Note: the PDK is modified. The flow below ran on IHP SG13G2 with a modified .lib file, in which the cells' delays, pin capacitances and power were randomly rescaled. The results are therefore not those of the original IHP SG13G2. The other PDK files (.lef, .gds, wire RC) are unchanged.

===== config.mk =====
export PLATFORM = ihp-sg13g2
export DESIGN_NAME = regfile_mp_clr
export DESIGN_NICKNAME = d
export VERILOG_FILES = /design/src/rtl/regfile_mp_clr.sv
export SDC_FILE = /design/constraint.sdc
export NUM_CORES = 2
export LEC_CHECK = 0
export ABC_AREA = 0
export BUFFER_PORTS_ARGS = -buffer_cell sg13g2_buf_2
export CAP_MARGIN = 20
export CORE_AREA = 22 22 529 532
export DETAILED_ROUTE_END_ITERATION = 6
export DIE_AREA = 0 0 551 554
export HOLD_SLACK_MARGIN = 0.15
export LIB_FILES = /design/modified/sg13g2_stdcell_typ_1p20V_25C.lib
export PLACE_DENSITY = 0.69
export SYNTH_ARGS = -nofsm -noshare
export SYNTH_HDL_FRONTEND = slang
export SYNTH_SLANG_ARGS = --single-unit

===== constraint.sdc =====
create_clock -name clk -period 2.9 [get_ports clk]
set_clock_uncertainty 0.05 [all_clocks]
set_input_delay 0.29 -clock clk [delete_from_list [all_inputs] [get_ports clk]]
set_output_delay 0.29 -clock clk [all_outputs]
set_load 0.02 [all_outputs]

===== src/rtl/regfile_mp_clr.sv =====
// Register file with two prioritized write ports and two bypassing read ports.
// A sequential clear engine zeroes the whole array after reset or on clr_req.
//
//   state | meaning
//   CLEAR | zero mem[cnt] each cycle; reads return 0, writes and clr_req ignored
//   READY | array usable; writes land, reads bypass same-cycle writes
module regfile_mp_clr #(
  parameter int DATA_W   = 32,
  parameter int DEPTH    = 32,
  parameter int ADDR_W   = $clog2(DEPTH),
  parameter int ZERO_REG = 1
) (
  input  logic              clk,
  input  logic              rst,
  input  logic              clr_req,
  output logic              ready,
  input  logic              we0,
  input  logic [ADDR_W-1:0] wa0,
  input  logic [DATA_W-1:0] wd0,
  input  logic              we1,
  input  logic [ADDR_W-1:0] wa1,
  input  logic [DATA_W-1:0] wd1,
  input  logic [ADDR_W-1:0] ra0,
  input  logic [ADDR_W-1:0] ra1,
  output logic [DATA_W-1:0] rd0,
  output logic [DATA_W-1:0] rd1
);

  typedef enum logic {CLEAR, READY} state_t;

  localparam logic [ADDR_W-1:0] LAST = ADDR_W'(DEPTH - 1);
  localparam bit ZERO_EN = (ZERO_REG != 0);

  state_t state, stateNext;
  logic [ADDR_W-1:0] cnt, cntNext;
  logic [DATA_W-1:0] mem [DEPTH];
  logic wrOpen;
  logic keep0, keep1;

  assign ready  = (state == READY);
  assign wrOpen = ready && !clr_req;
  assign keep0  = we0 && !(ZERO_EN && wa0 == '0);
  assign keep1  = we1 && !(ZERO_EN && wa1 == '0);

  always_ff @(posedge clk) begin
    if (rst) begin
      state <= CLEAR;
      cnt   <= '0;
    end else begin
      state <= stateNext;
      cnt   <= cntNext;
    end
  end

  always_comb begin
    stateNext = state;
    cntNext   = cnt;
    case (state)
      CLEAR: begin
        cntNext = cnt + ADDR_W'(1);
        if (cnt == LAST) begin
          stateNext = READY;
          cntNext   = '0;
        end
      end
      READY: begin
        if (clr_req) begin
          stateNext = CLEAR;
          cntNext   = '0;
        end
      end
      default: begin
        stateNext = CLEAR;
        cntNext   = '0;
      end
    endcase
  end

  // Port 1 is assigned last so it wins an address collision.
  always_ff @(posedge clk) begin
    if (!rst) begin
      if (state == CLEAR) begin
        mem[cnt] <= '0;
      end else if (wrOpen) begin
        if (keep0) mem[wa0] <= wd0;
        if (keep1) mem[wa1] <= wd1;
      end
    end
  end

  always_comb begin
    rd0 = '0;
    if (ready && !(ZERO_EN && ra0 == '0)) begin
      if (!clr_req && we1 && wa1 == ra0)      rd0 = wd1;
      else if (!clr_req && we0 && wa0 == ra0) rd0 = wd0;
      else                                    rd0 = mem[ra0];
    end
  end

  always_comb begin
    rd1 = '0;
    if (ready && !(ZERO_EN && ra1 == '0)) begin
      if (!clr_req && we1 && wa1 == ra1)      rd1 = wd1;
      else if (!clr_req && we0 && wa0 == ra1) rd1 = wd0;
      else                                    rd1 = mem[ra1];
    end
  end

endmodule


===== ihp-sg13g2_excerpts/config.mk =====
# From ihp-sg13g2/config.mk (excerpt)
# A value set with ?= is a default, which the design's own settings replace.
export DONT_USE_CELLS += \
sg13g2_lgcp_1 \
sg13g2_sighold \
sg13g2_slgcp_1 \
sg13g2_dfrbp_2
export MIN_ROUTING_LAYER    ?= Metal2
export MAX_ROUTING_LAYER    ?= Metal5

===== ihp-sg13g2_excerpts/tech.lef =====
# From ihp-sg13g2/lef/sg13g2_tech.lef (excerpt)
LAYER Metal2
  TYPE ROUTING ;
  DIRECTION VERTICAL ;
  PITCH 0.48 ;
  WIDTH 0.20 ;
END Metal2
LAYER Metal3
  TYPE ROUTING ;
  DIRECTION HORIZONTAL ;
  PITCH 0.42 ;
  WIDTH 0.20 ;
END Metal3
LAYER Metal4
  TYPE ROUTING ;
  DIRECTION VERTICAL ;
  PITCH 0.48 ;
  WIDTH 0.20 ;
END Metal4
LAYER Metal5
  TYPE ROUTING ;
  DIRECTION HORIZONTAL ;
  PITCH 0.42 ;
  WIDTH 0.20 ;
END Metal5
# From ihp-sg13g2/lef/sg13g2_stdcell.lef (excerpt)
SITE CoreSite
  CLASS CORE ;
  SIZE 0.48 BY 3.78 ;
END CoreSite

===== ihp-sg13g2_excerpts/setRC.tcl =====
# From ihp-sg13g2/setRC.tcl (excerpt)
# kohm/um and pF/um, for estimates until the routed wires are extracted.
set_layer_rc -layer Metal2 -resistance 2.53519E-03 -capacitance 1.69121E-04
set_layer_rc -layer Metal3 -resistance 1.54329E-03 -capacitance 1.82832E-04
set_layer_rc -layer Metal4 -resistance 6.31424E-04 -capacitance 1.66454E-04
set_layer_rc -layer Metal5 -resistance 6.84051E-04 -capacitance 8.57431E-05
set_wire_rc -signal -resistance 2.07259E-03 -capacitance 1.73072E-04
set_wire_rc -clock -resistance 2.48603E-03 -capacitance 1.44812E-04

===== ihp-sg13g2_excerpts/modified/cells.lib =====
/* modified .lib: these are not the original PDK's values */
/* Excerpt of the modified library that the flow read. It holds, for a selection of cell families,
   the type with the most total area after synthesis. It also covers part of the worst setup path
   after synthesis. Some of that path's arcs have their delay table, with only the index points near
   the path's slews and loads. Where several tables fit an arc's edges, the slowest sets its delay;
   tables that set no delay on this path are left out. The other tables are samples, cut to their
   first index points. Everything else is left out. */
/* /design/modified/sg13g2_stdcell_typ_1p20V_25C.lib (modified) */
library (sg13g2_stdcell_typ_1p20V_25C) {
  delay_model : table_lookup;
  capacitive_load_unit (1,pf);
  leakage_power_unit : "1pW";
  time_unit : "1ns";
  voltage_unit : "1V";
  nom_voltage : 1.2;
  power_lut_template (POWER_7x7ds1) {
    variable_1 : input_transition_time;
    variable_2 : total_output_net_capacitance;
  }
  lu_table_template (TIMING_DELAY_7x7ds1) {
    variable_1 : input_net_transition;
    variable_2 : total_output_net_capacitance;
  }
  power_lut_template (passive_POWER_7x1ds1) {
    variable_1 : input_transition_time;
  }
  cell (sg13g2_a221oi_1) {
    area : 14.5152;
    pin (Y) {
      direction : "output";
      function : "!((A1*A2)+(B1*B2)+C1)";
      max_capacitance : 0.3;
      timing () {
        related_pin : "B1";
        timing_sense : negative_unate;
        timing_type : combinational;
        when : "(A1 * !A2 * B2 * !C1)";
        cell_rise (TIMING_DELAY_7x7ds1) {
          index_1 ("0.0186, 0.0966, 0.174");
          index_2 ("0.001, 0.0234, 0.039");
          values ( \
            "0.131701, 0.4088, 0.598626", \
            "0.168505, 0.449811, 0.640461", \
            "0.195389, 0.485645, 0.676774" \
          );
        }
      }
    }
    pin (A1) {
      direction : "input";
      capacitance : 0.00272923;
      rise_capacitance : 0.00270595;
      fall_capacitance : 0.0027525;
    }
    pin (A2) {
      direction : "input";
      capacitance : 0.00276227;
      rise_capacitance : 0.0028067;
      fall_capacitance : 0.00271785;
    }
    pin (B1) {
      direction : "input";
      capacitance : 0.00269057;
      rise_capacitance : 0.00268291;
      fall_capacitance : 0.00269822;
    }
    pin (B2) {
      direction : "input";
      capacitance : 0.00277894;
      rise_capacitance : 0.00283843;
      fall_capacitance : 0.00271946;
    }
    pin (C1) {
      direction : "input";
      capacitance : 0.00262743;
      rise_capacitance : 0.0026987;
      fall_capacitance : 0.00255616;
    }
  }
  cell (sg13g2_a22oi_1) {
    area : 10.8486;
    cell_leakage_power : 154.14;
    pin (Y) {
      direction : "output";
      function : "!((A1*A2)+(B1*B2))";
      max_capacitance : 0.3;
    }
    pin (A1) {
      direction : "input";
      capacitance : 0.00285532;
      rise_capacitance : 0.00283412;
      fall_capacitance : 0.00287652;
    }
    pin (A2) {
      direction : "input";
      capacitance : 0.00284803;
      rise_capacitance : 0.0028953;
      fall_capacitance : 0.00280078;
    }
    pin (B1) {
      direction : "input";
      capacitance : 0.00279484;
      rise_capacitance : 0.00292105;
      fall_capacitance : 0.00266864;
    }
    pin (B2) {
      direction : "input";
      capacitance : 0.00277416;
      rise_capacitance : 0.00283249;
      fall_capacitance : 0.00271584;
    }
  }
  cell (sg13g2_and2_1) {
    area : 9.072;
    cell_leakage_power : 140.362;
    pin (X) {
      direction : "output";
      function : "(A*B)";
      max_capacitance : 0.3;
      timing () {
        related_pin : "A";
        timing_sense : positive_unate;
        timing_type : combinational;
        cell_rise (TIMING_DELAY_7x7ds1) {
          index_1 ("0.0186, 0.0966");
          index_2 ("0.001, 0.0234");
          values ( \
            "0.0914905, 0.186413", \
            "0.135912, 0.232178" \
          );
        }
      }
    }
    pin (A) {
      direction : "input";
      capacitance : 0.00279682;
      rise_capacitance : 0.00279881;
      fall_capacitance : 0.00279481;
    }
    pin (B) {
      direction : "input";
      capacitance : 0.00278973;
      rise_capacitance : 0.00284845;
      fall_capacitance : 0.00273101;
    }
  }
  cell (sg13g2_buf_1) {
    area : 7.2576;
    pin (X) {
      direction : "output";
      function : "A";
      max_capacitance : 0.3;
      timing () {
        related_pin : "A";
        timing_sense : positive_unate;
        timing_type : combinational;
        cell_rise (TIMING_DELAY_7x7ds1) {
          index_1 ("0.0186, 0.0966");
          index_2 ("0.001, 0.0234, 0.039, 0.0648, 0.108, 0.18, 0.3");
          values ( \
            "0.0477129, 0.110702, 0.152535, 0.221586, 0.33693, 0.529169, 0.849282", \
            "0.0796553, 0.143259, 0.18516, 0.254102, 0.369623, 0.561769, 0.882192" \
          );
        }
      }
    }
    pin (A) {
      direction : "input";
      capacitance : 0.00262553;
      rise_capacitance : 0.00265957;
      fall_capacitance : 0.0025915;
    }
  }
  cell (sg13g2_buf_4) {
    area : 14.5152;
    pin (X) {
      direction : "output";
      function : "A";
      max_capacitance : 1.2;
      timing () {
        related_pin : "A";
        timing_sense : positive_unate;
        timing_type : combinational;
        cell_rise (TIMING_DELAY_7x7ds1) {
          index_1 ("0.0186, 0.0966");
          index_2 ("0.001, 0.0936");
          values ( \
            "0.0680282, 0.140613", \
            "0.10806, 0.18178" \
          );
        }
      }
    }
    pin (A) {
      direction : "input";
      capacitance : 0.00429449;
      rise_capacitance : 0.00447667;
      fall_capacitance : 0.00411233;
    }
  }
  cell (sg13g2_buf_8) {
    area : 23.5872;
    cell_leakage_power : 914.351;
    pin (X) {
      direction : "output";
      function : "A";
      max_capacitance : 2.4;
    }
    pin (A) {
      direction : "input";
      capacitance : 0.0099363;
      rise_capacitance : 0.0101023;
      fall_capacitance : 0.00977036;
    }
  }
  cell (sg13g2_dfrbpq_1) {
    area : 48.9888;
    cell_leakage_power : 449.254;
    pin (Q) {
      direction : "output";
      function : "IQ";
      max_capacitance : 0.3;
      timing () {
        related_pin : "CLK";
        timing_sense : non_unate;
        timing_type : rising_edge;
        cell_rise (TIMING_DELAY_7x7ds1) {
          index_1 ("0.0186, 0.0966");
          index_2 ("0.001, 0.0234");
          values ( \
            "0.142244, 0.201616", \
            "0.176434, 0.236329" \
          );
        }
      }
    }
    pin (CLK) {
      direction : "input";
      capacitance : 0.00235423;
      rise_capacitance : 0.00252395;
      fall_capacitance : 0.00215622;
      internal_power () {
        rise_power (passive_POWER_7x1ds1) {
          index_1 ("0.0186, 0.0966, 0.174");
          values ( \
            "0.0107154, 0.0103407, 0.0103663" \
          );
        }
      }
    }
    pin (D) {
      direction : "input";
      capacitance : 0.00120668;
      rise_capacitance : 0.0011981;
      fall_capacitance : 0.00121526;
    }
    pin (RESET_B) {
      direction : "input";
      capacitance : 0.00432366;
      rise_capacitance : 0.0043321;
      fall_capacitance : 0.00431662;
    }
    ff (IQ,IQN) {
      clear : "RESET_B'";
      clocked_on : "CLK";
      next_state : "D";
    }
  }
  cell (sg13g2_inv_1) {
    area : 5.4432;
    cell_leakage_power : 77.4939;
    pin (Y) {
      direction : "output";
      function : "!(A)";
      max_capacitance : 0.3;
      timing () {
        related_pin : "A";
        timing_sense : negative_unate;
        timing_type : combinational;
        cell_rise (TIMING_DELAY_7x7ds1) {
          index_1 ("0.0186, 0.0966");
          index_2 ("0.001, 0.0234");
          values ( \
            "0.0236494, 0.0976314", \
            "0.0458084, 0.146486" \
          );
        }
      }
    }
    pin (A) {
      direction : "input";
      capacitance : 0.00237998;
      rise_capacitance : 0.00242294;
      fall_capacitance : 0.00233704;
    }
  }
  cell (sg13g2_mux2_1) {
    area : 18.144;
    cell_leakage_power : 290.68;
    pin (X) {
      direction : "output";
      function : "(!S*A0)+(S*A1)";
      max_capacitance : 0.3;
      timing () {
        related_pin : "A0";
        timing_sense : positive_unate;
        timing_type : combinational;
        cell_fall (TIMING_DELAY_7x7ds1) {
          index_1 ("0.0186, 0.0966");
          index_2 ("0.001, 0.0234");
          values ( \
            "0.106904, 0.188778", \
            "0.141661, 0.224734" \
          );
        }
      }
      internal_power () {
        related_pin : "S";
        rise_power (POWER_7x7ds1) {
          index_1 ("0.0186, 0.0966, 0.174");
          index_2 ("0.001, 0.0234");
          values ( \
            "0.00780602, 0.00813334", \
            "0.00772747, 0.00803819", \
            "0.00770064, 0.00795047" \
          );
        }
      }
    }
    pin (A0) {
      direction : "input";
      capacitance : 0.00330885;
      rise_capacitance : 0.00335938;
      fall_capacitance : 0.00325832;
    }
    pin (A1) {
      direction : "input";
      capacitance : 0.00343269;
      rise_capacitance : 0.00348301;
      fall_capacitance : 0.00338236;
    }
    pin (S) {
      direction : "input";
      capacitance : 0.00600987;
      rise_capacitance : 0.00606494;
      fall_capacitance : 0.0059548;
    }
  }
  cell (sg13g2_mux4_1) {
    area : 38.1024;
    pin (X) {
      direction : "output";
      function : "(A0*(!S0*!S1))+(A1*(S0*!S1))+(A2*(!S0*S1))+(A3*(S0*S1))";
      max_capacitance : 0.3;
      timing () {
        related_pin : "S0";
        timing_sense : negative_unate;
        timing_type : combinational;
        when : "(A2 * !A3 * S1)";
        cell_fall (TIMING_DELAY_7x7ds1) {
          index_1 ("0.174, 0.3294, 0.6408, 1.263");
          index_2 ("0.001, 0.0234");
          values ( \
            "0.285654, 0.37444", \
            "0.326533, 0.415109", \
            "0.387606, 0.476477", \
            "0.476287, 0.565749" \
          );
        }
      }
    }
    pin (A0) {
      direction : "input";
      capacitance : 0.00331106;
      rise_capacitance : 0.0033628;
      fall_capacitance : 0.00325931;
    }
    pin (A1) {
      direction : "input";
      capacitance : 0.00328409;
      rise_capacitance : 0.00333265;
      fall_capacitance : 0.00323554;
    }
    pin (A2) {
      direction : "input";
      capacitance : 0.00330945;
      rise_capacitance : 0.00335913;
      fall_capacitance : 0.00325977;
    }
    pin (A3) {
      direction : "input";
      capacitance : 0.00338294;
      rise_capacitance : 0.00343123;
      fall_capacitance : 0.00333464;
    }
    pin (S0) {
      direction : "input";
      capacitance : 0.00981605;
      rise_capacitance : 0.0116985;
      fall_capacitance : 0.00793361;
    }
    pin (S1) {
      direction : "input";
      capacitance : 0.00597148;
      rise_capacitance : 0.00603723;
      fall_capacitance : 0.00590573;
    }
  }
  cell (sg13g2_nand2_1) {
    area : 7.2576;
    cell_leakage_power : 125.118;
    pin (Y) {
      direction : "output";
      function : "!(A*B)";
      max_capacitance : 0.3;
      timing () {
        related_pin : "A";
        timing_sense : negative_unate;
        timing_type : combinational;
        cell_rise (TIMING_DELAY_7x7ds1) {
          index_1 ("0.0186, 0.0966, 0.174");
          index_2 ("0.001, 0.0234");
          values ( \
            "0.0329411, 0.125947", \
            "0.0633731, 0.187794", \
            "0.07856, 0.236797" \
          );
        }
      }
    }
    pin (A) {
      direction : "input";
      capacitance : 0.0026262;
      rise_capacitance : 0.00266415;
      fall_capacitance : 0.00258824;
    }
    pin (B) {
      direction : "input";
      capacitance : 0.00271009;
      rise_capacitance : 0.00281739;
      fall_capacitance : 0.00260278;
    }
  }
  cell (sg13g2_nor2_1) {
    area : 7.2576;
    cell_leakage_power : 96.1913;
    pin (Y) {
      direction : "output";
      function : "!(A+B)";
      max_capacitance : 0.3;
      timing () {
        related_pin : "A";
        timing_sense : negative_unate;
        timing_type : combinational;
        cell_rise (TIMING_DELAY_7x7ds1) {
          index_1 ("0.0186, 0.0966, 0.174");
          index_2 ("0.001, 0.0234, 0.039");
          values ( \
            "0.0444648, 0.183292, 0.278458", \
            "0.0695472, 0.216282, 0.311768", \
            "0.0831761, 0.245068, 0.341772" \
          );
        }
      }
    }
    pin (A) {
      direction : "input";
      capacitance : 0.00331434;
      rise_capacitance : 0.00328328;
      fall_capacitance : 0.00334541;
    }
    pin (B) {
      direction : "input";
      capacitance : 0.00318178;
      rise_capacitance : 0.00326212;
      fall_capacitance : 0.00310142;
    }
  }
  cell (sg13g2_o21ai_1) {
    area : 9.072;
    cell_leakage_power : 192.493;
    pin (Y) {
      direction : "output";
      function : "!((A1+A2)*B1)";
      max_capacitance : 0.3;
      timing () {
        related_pin : "A1";
        timing_sense : negative_unate;
        timing_type : combinational;
        cell_fall (TIMING_DELAY_7x7ds1) {
          index_1 ("0.0186, 0.0966, 0.174");
          index_2 ("0.001, 0.0234");
          values ( \
            "0.0407816, 0.124418", \
            "0.0644267, 0.155368", \
            "0.0790997, 0.181542" \
          );
        }
      }
      internal_power () {
        related_pin : "B1";
        rise_power (POWER_7x7ds1) {
          index_1 ("0.0186, 0.0966, 0.174");
          index_2 ("0.001, 0.0234");
          values ( \
            "0.00146722, 0.00191215", \
            "0.00133435, 0.00170767", \
            "0.00146281, 0.00158234" \
          );
        }
      }
    }
    pin (A1) {
      direction : "input";
      capacitance : 0.00407958;
      rise_capacitance : 0.00419166;
      fall_capacitance : 0.00396749;
    }
    pin (A2) {
      direction : "input";
      capacitance : 0.00404213;
      rise_capacitance : 0.00426832;
      fall_capacitance : 0.00381593;
    }
    pin (B1) {
      direction : "input";
      capacitance : 0.00388365;
      rise_capacitance : 0.00399254;
      fall_capacitance : 0.00377476;
    }
  }
  cell (sg13g2_or2_1) {
    area : 9.072;
    cell_leakage_power : 162.002;
    pin (X) {
      direction : "output";
      function : "(A+B)";
      max_capacitance : 0.3;
      timing () {
        related_pin : "A";
        timing_sense : positive_unate;
        timing_type : combinational;
        cell_rise (TIMING_DELAY_7x7ds1) {
          index_1 ("0.0186, 0.0966, 0.174");
          index_2 ("0.001, 0.0234");
          values ( \
            "0.0670764, 0.145586", \
            "0.111301, 0.190433", \
            "0.139821, 0.219988" \
          );
        }
      }
    }
    pin (A) {
      direction : "input";
      capacitance : 0.0025675;
      rise_capacitance : 0.00255767;
      fall_capacitance : 0.00257732;
    }
    pin (B) {
      direction : "input";
      capacitance : 0.002389;
      rise_capacitance : 0.00244292;
      fall_capacitance : 0.00233508;
    }
  }
  cell (sg13g2_tiehi) {
    area : 7.2576;
    cell_leakage_power : 80.1312;
    pin (L_HI) {
      direction : "output";
      function : "1";
    }
  }
  cell (sg13g2_xor2_1) {
    area : 14.5152;
    cell_leakage_power : 260.592;
    pin (X) {
      direction : "output";
      function : "(A^B)";
      max_capacitance : 0.3;
      timing () {
        related_pin : "A";
        timing_sense : non_unate;
        timing_type : combinational;
        cell_rise (TIMING_DELAY_7x7ds1) {
          index_1 ("0.0186, 0.0966, 0.174");
          index_2 ("0.001, 0.0234");
          values ( \
            "0.0575517, 0.186854", \
            "0.0855928, 0.219292", \
            "0.102753, 0.246597" \
          );
        }
      }
    }
    pin (A) {
      direction : "input";
      capacitance : 0.00540055;
      rise_capacitance : 0.00546483;
      fall_capacitance : 0.00533627;
    }
    pin (B) {
      direction : "input";
      capacitance : 0.00482747;
      rise_capacitance : 0.00490376;
      fall_capacitance : 0.00475118;
    }
  }
}

(results with the modified .lib)
# After elaboration in Yosys (flattened, before gate mapping)
# Memory sizes are Yosys's and may differ from the RTL's.
# Index checks and enable logic that the tools add are counted.
dict set report op_classes {
  addsub 1
  n_mul 0
  n_div 0
  n_lt_le_gt_ge 0
  n_eq_ne 6
  shifts 0
  muxes 28
  bitwise_logic 1
  n_reduce_logical 21
}
# cell count
set op_table {}
lappend op_table {{32-bit 2-to-1 mux} 7}
lappend op_table {{32-bit OR reduction} 1}
lappend op_table {{5-bit == test} 4}
lappend op_table {{5-bit logical NOT} 4}
lappend op_table {{1-bit 2-to-1 mux} 16}
lappend op_table {{5-bit 2-to-1 mux} 3}
lappend op_table {{1-bit logical AND} 11}
lappend op_table {{5-bit case mux with 2 select lines} 1}
lappend op_table {{5-bit by 1-bit adder with 5-bit output (second input constant)} 1}
lappend op_table {{5-bit == test (second input constant)} 1}
lappend op_table {{1-bit logical NOT} 5}
lappend op_table {{2-bit != test (second input constant)} 1}
lappend op_table {{1-bit case mux with 2 select lines} 1}
lappend op_table {{1-bit inverter} 1}
dict set report totals {
  regBits 6
  latchBits 0
  mem_bits_rw 1024
  mem_bits_ro 0
  in_bits 89
  out_inout_bits 65
  memories 1
}
# memory words word_bits read_ports rd_ports_with_merged_regs wr line_no
set mem_list {}
lappend mem_list {mem 32 32 2 0 2 36} ;# logic [DATA_W-1:0] mem [DEPTH];

# Logic depth before layout (Yosys ltp)
dict set report logic_depth {
  word_depth 10
  depth_mapped 13
}

# Least setup slack after synthesis
# OpenSTA, ideal clock, no wires.
dict set report synth_path {
  kind {input -> output}
  from {input port ra0[2]}
  to {output port rd0[10]}
  t_arrival_ns 1.696
  t_required_ns 2.560
  setup_slack_ns 0.864
  cell_stages 7
  cell_sequence {buf_1 buf_4 buf_1 mux4_1 mux2_1 a221oi_1 o21ai_1}
}
dict set report synth_via {
  elab_chain_cells 5
  word_cells_on_any_way 11
}
# item line_no
set synth_rtl {}
lappend synth_rtl {{start: declaration} 23} ;# input logic [ADDR_W-1:0] ra0,
lappend synth_rtl {{branches (longest 4 deep; another with memory read 32 x 32 bit)} n/a}
lappend synth_rtl {{32-bit 2-to-1 mux (*)} 93} ;# if (ready && !(ZERO_EN && ra0 == '0)) begin
lappend synth_rtl {{end: declaration} 25} ;# output logic [DATA_W-1:0] rd0,
# Every way passes the cells marked *.

# Worst setup path in the final report
dict set report layout_path {
  from {input port ra0[3]}
  to {output port rd0[6]}
}
# The elaborated chain is that of the path after synthesis.

# Use of the excerpt's cells after synthesis
# lib_cell count area_um2
set synth_cell_usage {}
lappend synth_cell_usage {dfrbpq_1 1030 50458.5}
lappend synth_cell_usage {mux2_1 1886 34219.6}
lappend synth_cell_usage {mux4_1 417 15888.7}
lappend synth_cell_usage {o21ai_1 359 3256.8}
lappend synth_cell_usage {buf_8 136 3207.9}
lappend synth_cell_usage {nand2_1 439 3186.1}
lappend synth_cell_usage {buf_4 154 2235.3}
lappend synth_cell_usage {a22oi_1 183 1985.3}
lappend synth_cell_usage {buf_1 257 1865.2}
lappend synth_cell_usage {nor2_1 156 1132.2}
lappend synth_cell_usage {a221oi_1 57 827.4}
lappend synth_cell_usage {and2_1 72 653.2}
lappend synth_cell_usage {inv_1 43 234.1}
lappend synth_cell_usage {xor2_1 14 203.2}
lappend synth_cell_usage {or2_1 11 99.8}
lappend synth_cell_usage {tiehi 1 7.3}
lappend synth_cell_usage {{types not in the excerpt (26)} 772 8271.8}
lappend synth_cell_usage {{all cells} 5987 127732.3}

# Worst setup path after synthesis, arc by arc
# OpenSTA, ideal clock, no wires.
dict set report synth_launch {
  kind {input -> output}
  port_arrival_ns 0.2900
}
# lib_cell pins edges input_slew_ns fanout load_pF arc_delay_ns
set synth_path_arcs {}
lappend synth_path_arcs {buf_1 {A to X} {rise to rise} 0.0000 4 0.0152 0.0798}
lappend synth_path_arcs {buf_4 {A to X} {rise to rise} 0.0678 9 0.0307 0.1168}
lappend synth_path_arcs {buf_1 {A to X} {rise to rise} 0.0469 10 0.1170 0.3728}
lappend synth_path_arcs {mux4_1 {S0 to X} {rise to fall} 0.4621 1 0.0033 0.3615}
lappend synth_path_arcs {mux2_1 {A0 to X} {fall to fall} 0.0538 1 0.0027 0.1288}
lappend synth_path_arcs {a221oi_1 {B1 to Y} {fall to rise} 0.0385 1 0.0042 0.1807}
lappend synth_path_arcs {o21ai_1 {A1 to Y} {rise to fall} 0.1718 1 0.0200 0.1653}
dict set report synth_capture {
  t_arrival_ns 1.6957
  t_required_ns 2.5600
  setup_slack_ns 0.8643
}

(results with the modified .lib)
==> summary.txt <==
Job
  – Max Cap Viol: 0

Hold path
  – Depth of the worst hold-timing path: 1
  – Startpoint of the worst hold path: mem[0][19]$_DFFE_PP_
  – Worst Hold End: mem[0][19]$_DFFE_PP_
  – Path type of the worst min-delay path: flop to flop

Timing
  – Pins over their fanout limit: 1
  – Final min period: 2.89 ns
  – Hold Fails Final Rpt: 0
  – Worst hold margin: between 0.2 and 0.25 ns
  – Period utilisation layout: between 90 and 100%
  – Max frequency: between 0.3 and 0.4 GHz
  – Final max-slew violation count: 0
  – Max-slew headroom: around three quarters
  – Worst Max-Slew Pin Slew: 0.656 ns
  – Setup violators final: 0

Synthesis
  – Compound-gate portion of the synthesized area: 5.92%
  – Post-Synthesis Cell Area: 128000 sq um
  – Synthesized flop and latch total: 1030
  – Top FF cell, synth: dfrbpq_1
  – Gate Count Post-Synth: 5987
  – Mux share of post-synthesis cell area: about 40%
  – Synth warn: 1
  – Largest family of logic cells by synthesized area: multiplexers
  – Avg Inst Size Synth: around 21 sq um
  – Synth cell types: 42
  – Seq/Total Area, Yosys: between 30 and 40%
  – Synthesized-area fraction occupied by and/or/nand/nor cells: roughly 6.4%
  – Xor and xnor area share after synthesis: 0.227%

Clocking
  – CTS max path bufs: 4
  – Worst-path clk slew: 0.02 ns
  – CTS tree: done
  – # clock sinks: between 1000 and 1500
  – CTS buffer count: ~180
  – CTS Root Cell: buf_16
  – H-tree depth: 5
  – Later-pin clock latency in the skew report: between 0.4 and 0.5 ns

Place
  – Placer Congestion: around 0.55
  – Dpl hpwl: approximately 290000 microns
  – Port buffer count: 153

Worst setup path
  – FF-to-FF path depth: 8
  – Setup CP Type: primary input to primary output
  – CP arrival: 2.55 ns
  – FF-to-FF End: mem[26][3]$_DFFE_PP_
  – Reg2reg setup slack: 0.37 ns
  – Critical Path End Type: primary output
  – Crit-path max FO: 8
  – Worst EP required: approximately 2.6 ns
  – Worst flop-to-flop path startpoint: ready$_SDFF_PP0_
  – CP startpoint kind: primary input

Floorplan
  – # IOs: around 150
  – Row cnt: around 130
  – N_taps: 0
  – Die extent in x: between 500 and 600 microns
  – Die Y: about 550 microns
  – Core Area: ~260000 sq um
  – Initial Util: between 40% and 50%
  – DIE AREA: a little over 300000 sq um

Power and ir drop
  – VDD IR-drop max: between 5 and 6 mV
  – Pwr dens: 218 nW/um^2
  – Overall power: roughly 32000 uW
  – Static Leak: between 10 and 15 uW

Global routing
  – Grt total ovfl: 0
  – First-pass GRT wire length: 508000 microns
  – Initial antenna violation count: 1
  – Number of global-route vias before repair: about 55000
  – Largest net degree at the start of global routing: 17
  – Global Route Usage Sum: between 10% and 20%

Routing
  – Vias per cell: 7.18
  – WL per Instance: 48.0 microns
  – Initial DRC Count: 4309
  – DRC violations left: 0
  – Routed wire length: approximately 370000 microns
  – Routed Metal2 length: roughly 170000 microns
  – Metal3 routed WL: roughly 180000 microns
  – Vias: about 55000
  – Metal4 WL: between 20000 and 30000 microns
  – Post-DRT Antenna Nets: 0
  – Highest metal used: Metal5
  – Initial DRT Pass Iterations: 5

Run status
  – Failing checks: fanout limit
  – Status: finished with violations

Cells and area
  – Antenna cells: 0
  – Area Growth Syn to Fin: 13.1%
  – Final #Nets: between 7000 and 8000
  – Ratio of cells with drive above 1 in the final layout: ~10%
-- power breakdown --
part / internal [uW] / switching [uW]
Clock: 6020 / 4860
Combinational: 772 / 1150
Sequential: 18700 / 3.25
Total: 25500 / 6010
-- timing repair --
action | CTS | global route
hold buffers | 30 | 0
pin swaps | 0 | 8
endpoints found under the setup margin | 10 | 25
gates resized for setup | 1 | 9
hold endpoints to repair | 165 | 0
cloned | 0 | 0
setup buffers | 2 | 1
-- worst max-delay path, cell delays in order --
cell and delay [ns]:
buf_2 0.13, buf_1 0.18, nor2_1 0.13, buf_1 0.34, buf_1 0.40, a22oi_1 0.23
nand3_1 0.16, nand2_1 0.14, o21ai_1 0.34, buf_2 0.19
-- per-layer routing --
| layer | GRT usage (%) | up-vias |
|---|---|---|
| Metal5 | 0.0683 | - |
| Metal4 | 1.50 | 116 |
| Metal1 | - | 25500 |
| Metal3 | 26.1 | 2674 |
| Metal2 | 33.7 | 26700 |
-- cells by family after synthesis --
family | Yosys count
xor gates and xnor gates | 20
DFF | 1030
other | 1
AOI/OAI and AO/OA | 742
muxes | 2303
and+or+nand+nor | 991
buffers and inverters | 900
-- metrics by stage --
step	area (sq um)	utilization (%)	instances	TNS [ns]	setup WS, ns
after CTS	144000	56.2	7651	0	0.00382
after global routing	144000	56.2	7652	-0.000217	-0.000217
final	144000	56.2	7652	0	0.00632
after floorplan	135000	-	7016	0	0.864
after detailed placement	136000	52.9	7439	-0.0272	-0.0272
after global placement	136000	52.9	7439	0	0.0394
-- cell usage in the layout, fill, tap and decap left out, drive strengths merged, types with 3 or more instances in the layout --
master       count
or3              3
and2            72
nor2b           86
dlygate4sd3     30
o21ai          359
nor2           163
and3             4
xnor2            6
nand2b          56
a21o             7
nand3b           7
dfrbpq        1030
a21oi          136
tiehi         1030
mux4           417
a22oi          183
or2             11
xor2            14
nand3           22
buf           1459
inv             47
nand4           32
a221oi          57
nand2          443
nor4            33
mux2          1886
nor3            55
-- area by class of cell --
class	count	area, sq um
fillers	13100	112000
repair buffers	1310	11900
clock buffers	179	8120
inverters	46	259
tie cells	1030	7480
multi-input cells	4056	66200
flip-flops and latches	1030	50500
clock inverters	1	7.26
-- cells in the mapped netlist (57+ instances only) --
| library cell | count | area [sq um] |
|---|---|---|
| buf_8 | 136 | 3210 |
| nor2_1 | 156 | 1130 |
| and2_1 | 72 | 653 |
| a21oi_1 | 106 | 962 |
| nand2_1 | 439 | 3190 |
| buf_1 | 257 | 1870 |
| buf_4 | 154 | 2240 |
| o21ai_1 | 359 | 3260 |
| dfrbpq_1 | 1030 | 50500 |
| a22oi_1 | 183 | 1990 |
| a221oi_1 | 57 | 827 |
| mux2_1 | 1886 | 34200 |
| buf_2 | 287 | 2600 |
| mux4_1 | 417 | 15900 |
| nor2b_1 | 78 | 708 |
-- flip-flops by register name, indices dropped and copies added, names as in the netlist --
signal and count:
mem 1024, cnt 5, ready 1
-- worst max path at each step --
stage,to,startpoint,cells past startpoint
finish,rd0[6],ra0[3],10
global route,rd0[13],ready$_SDFF_PP0_,9
CTS,rd0[13],ready$_SDFF_PP0_,9
detailed placement,rd1[0],ra1[0],12
global placement,rd1[0],ra1[0],12
floorplan,rd0[10],ra0[2],7
Power figures use the tool's default switching activity.
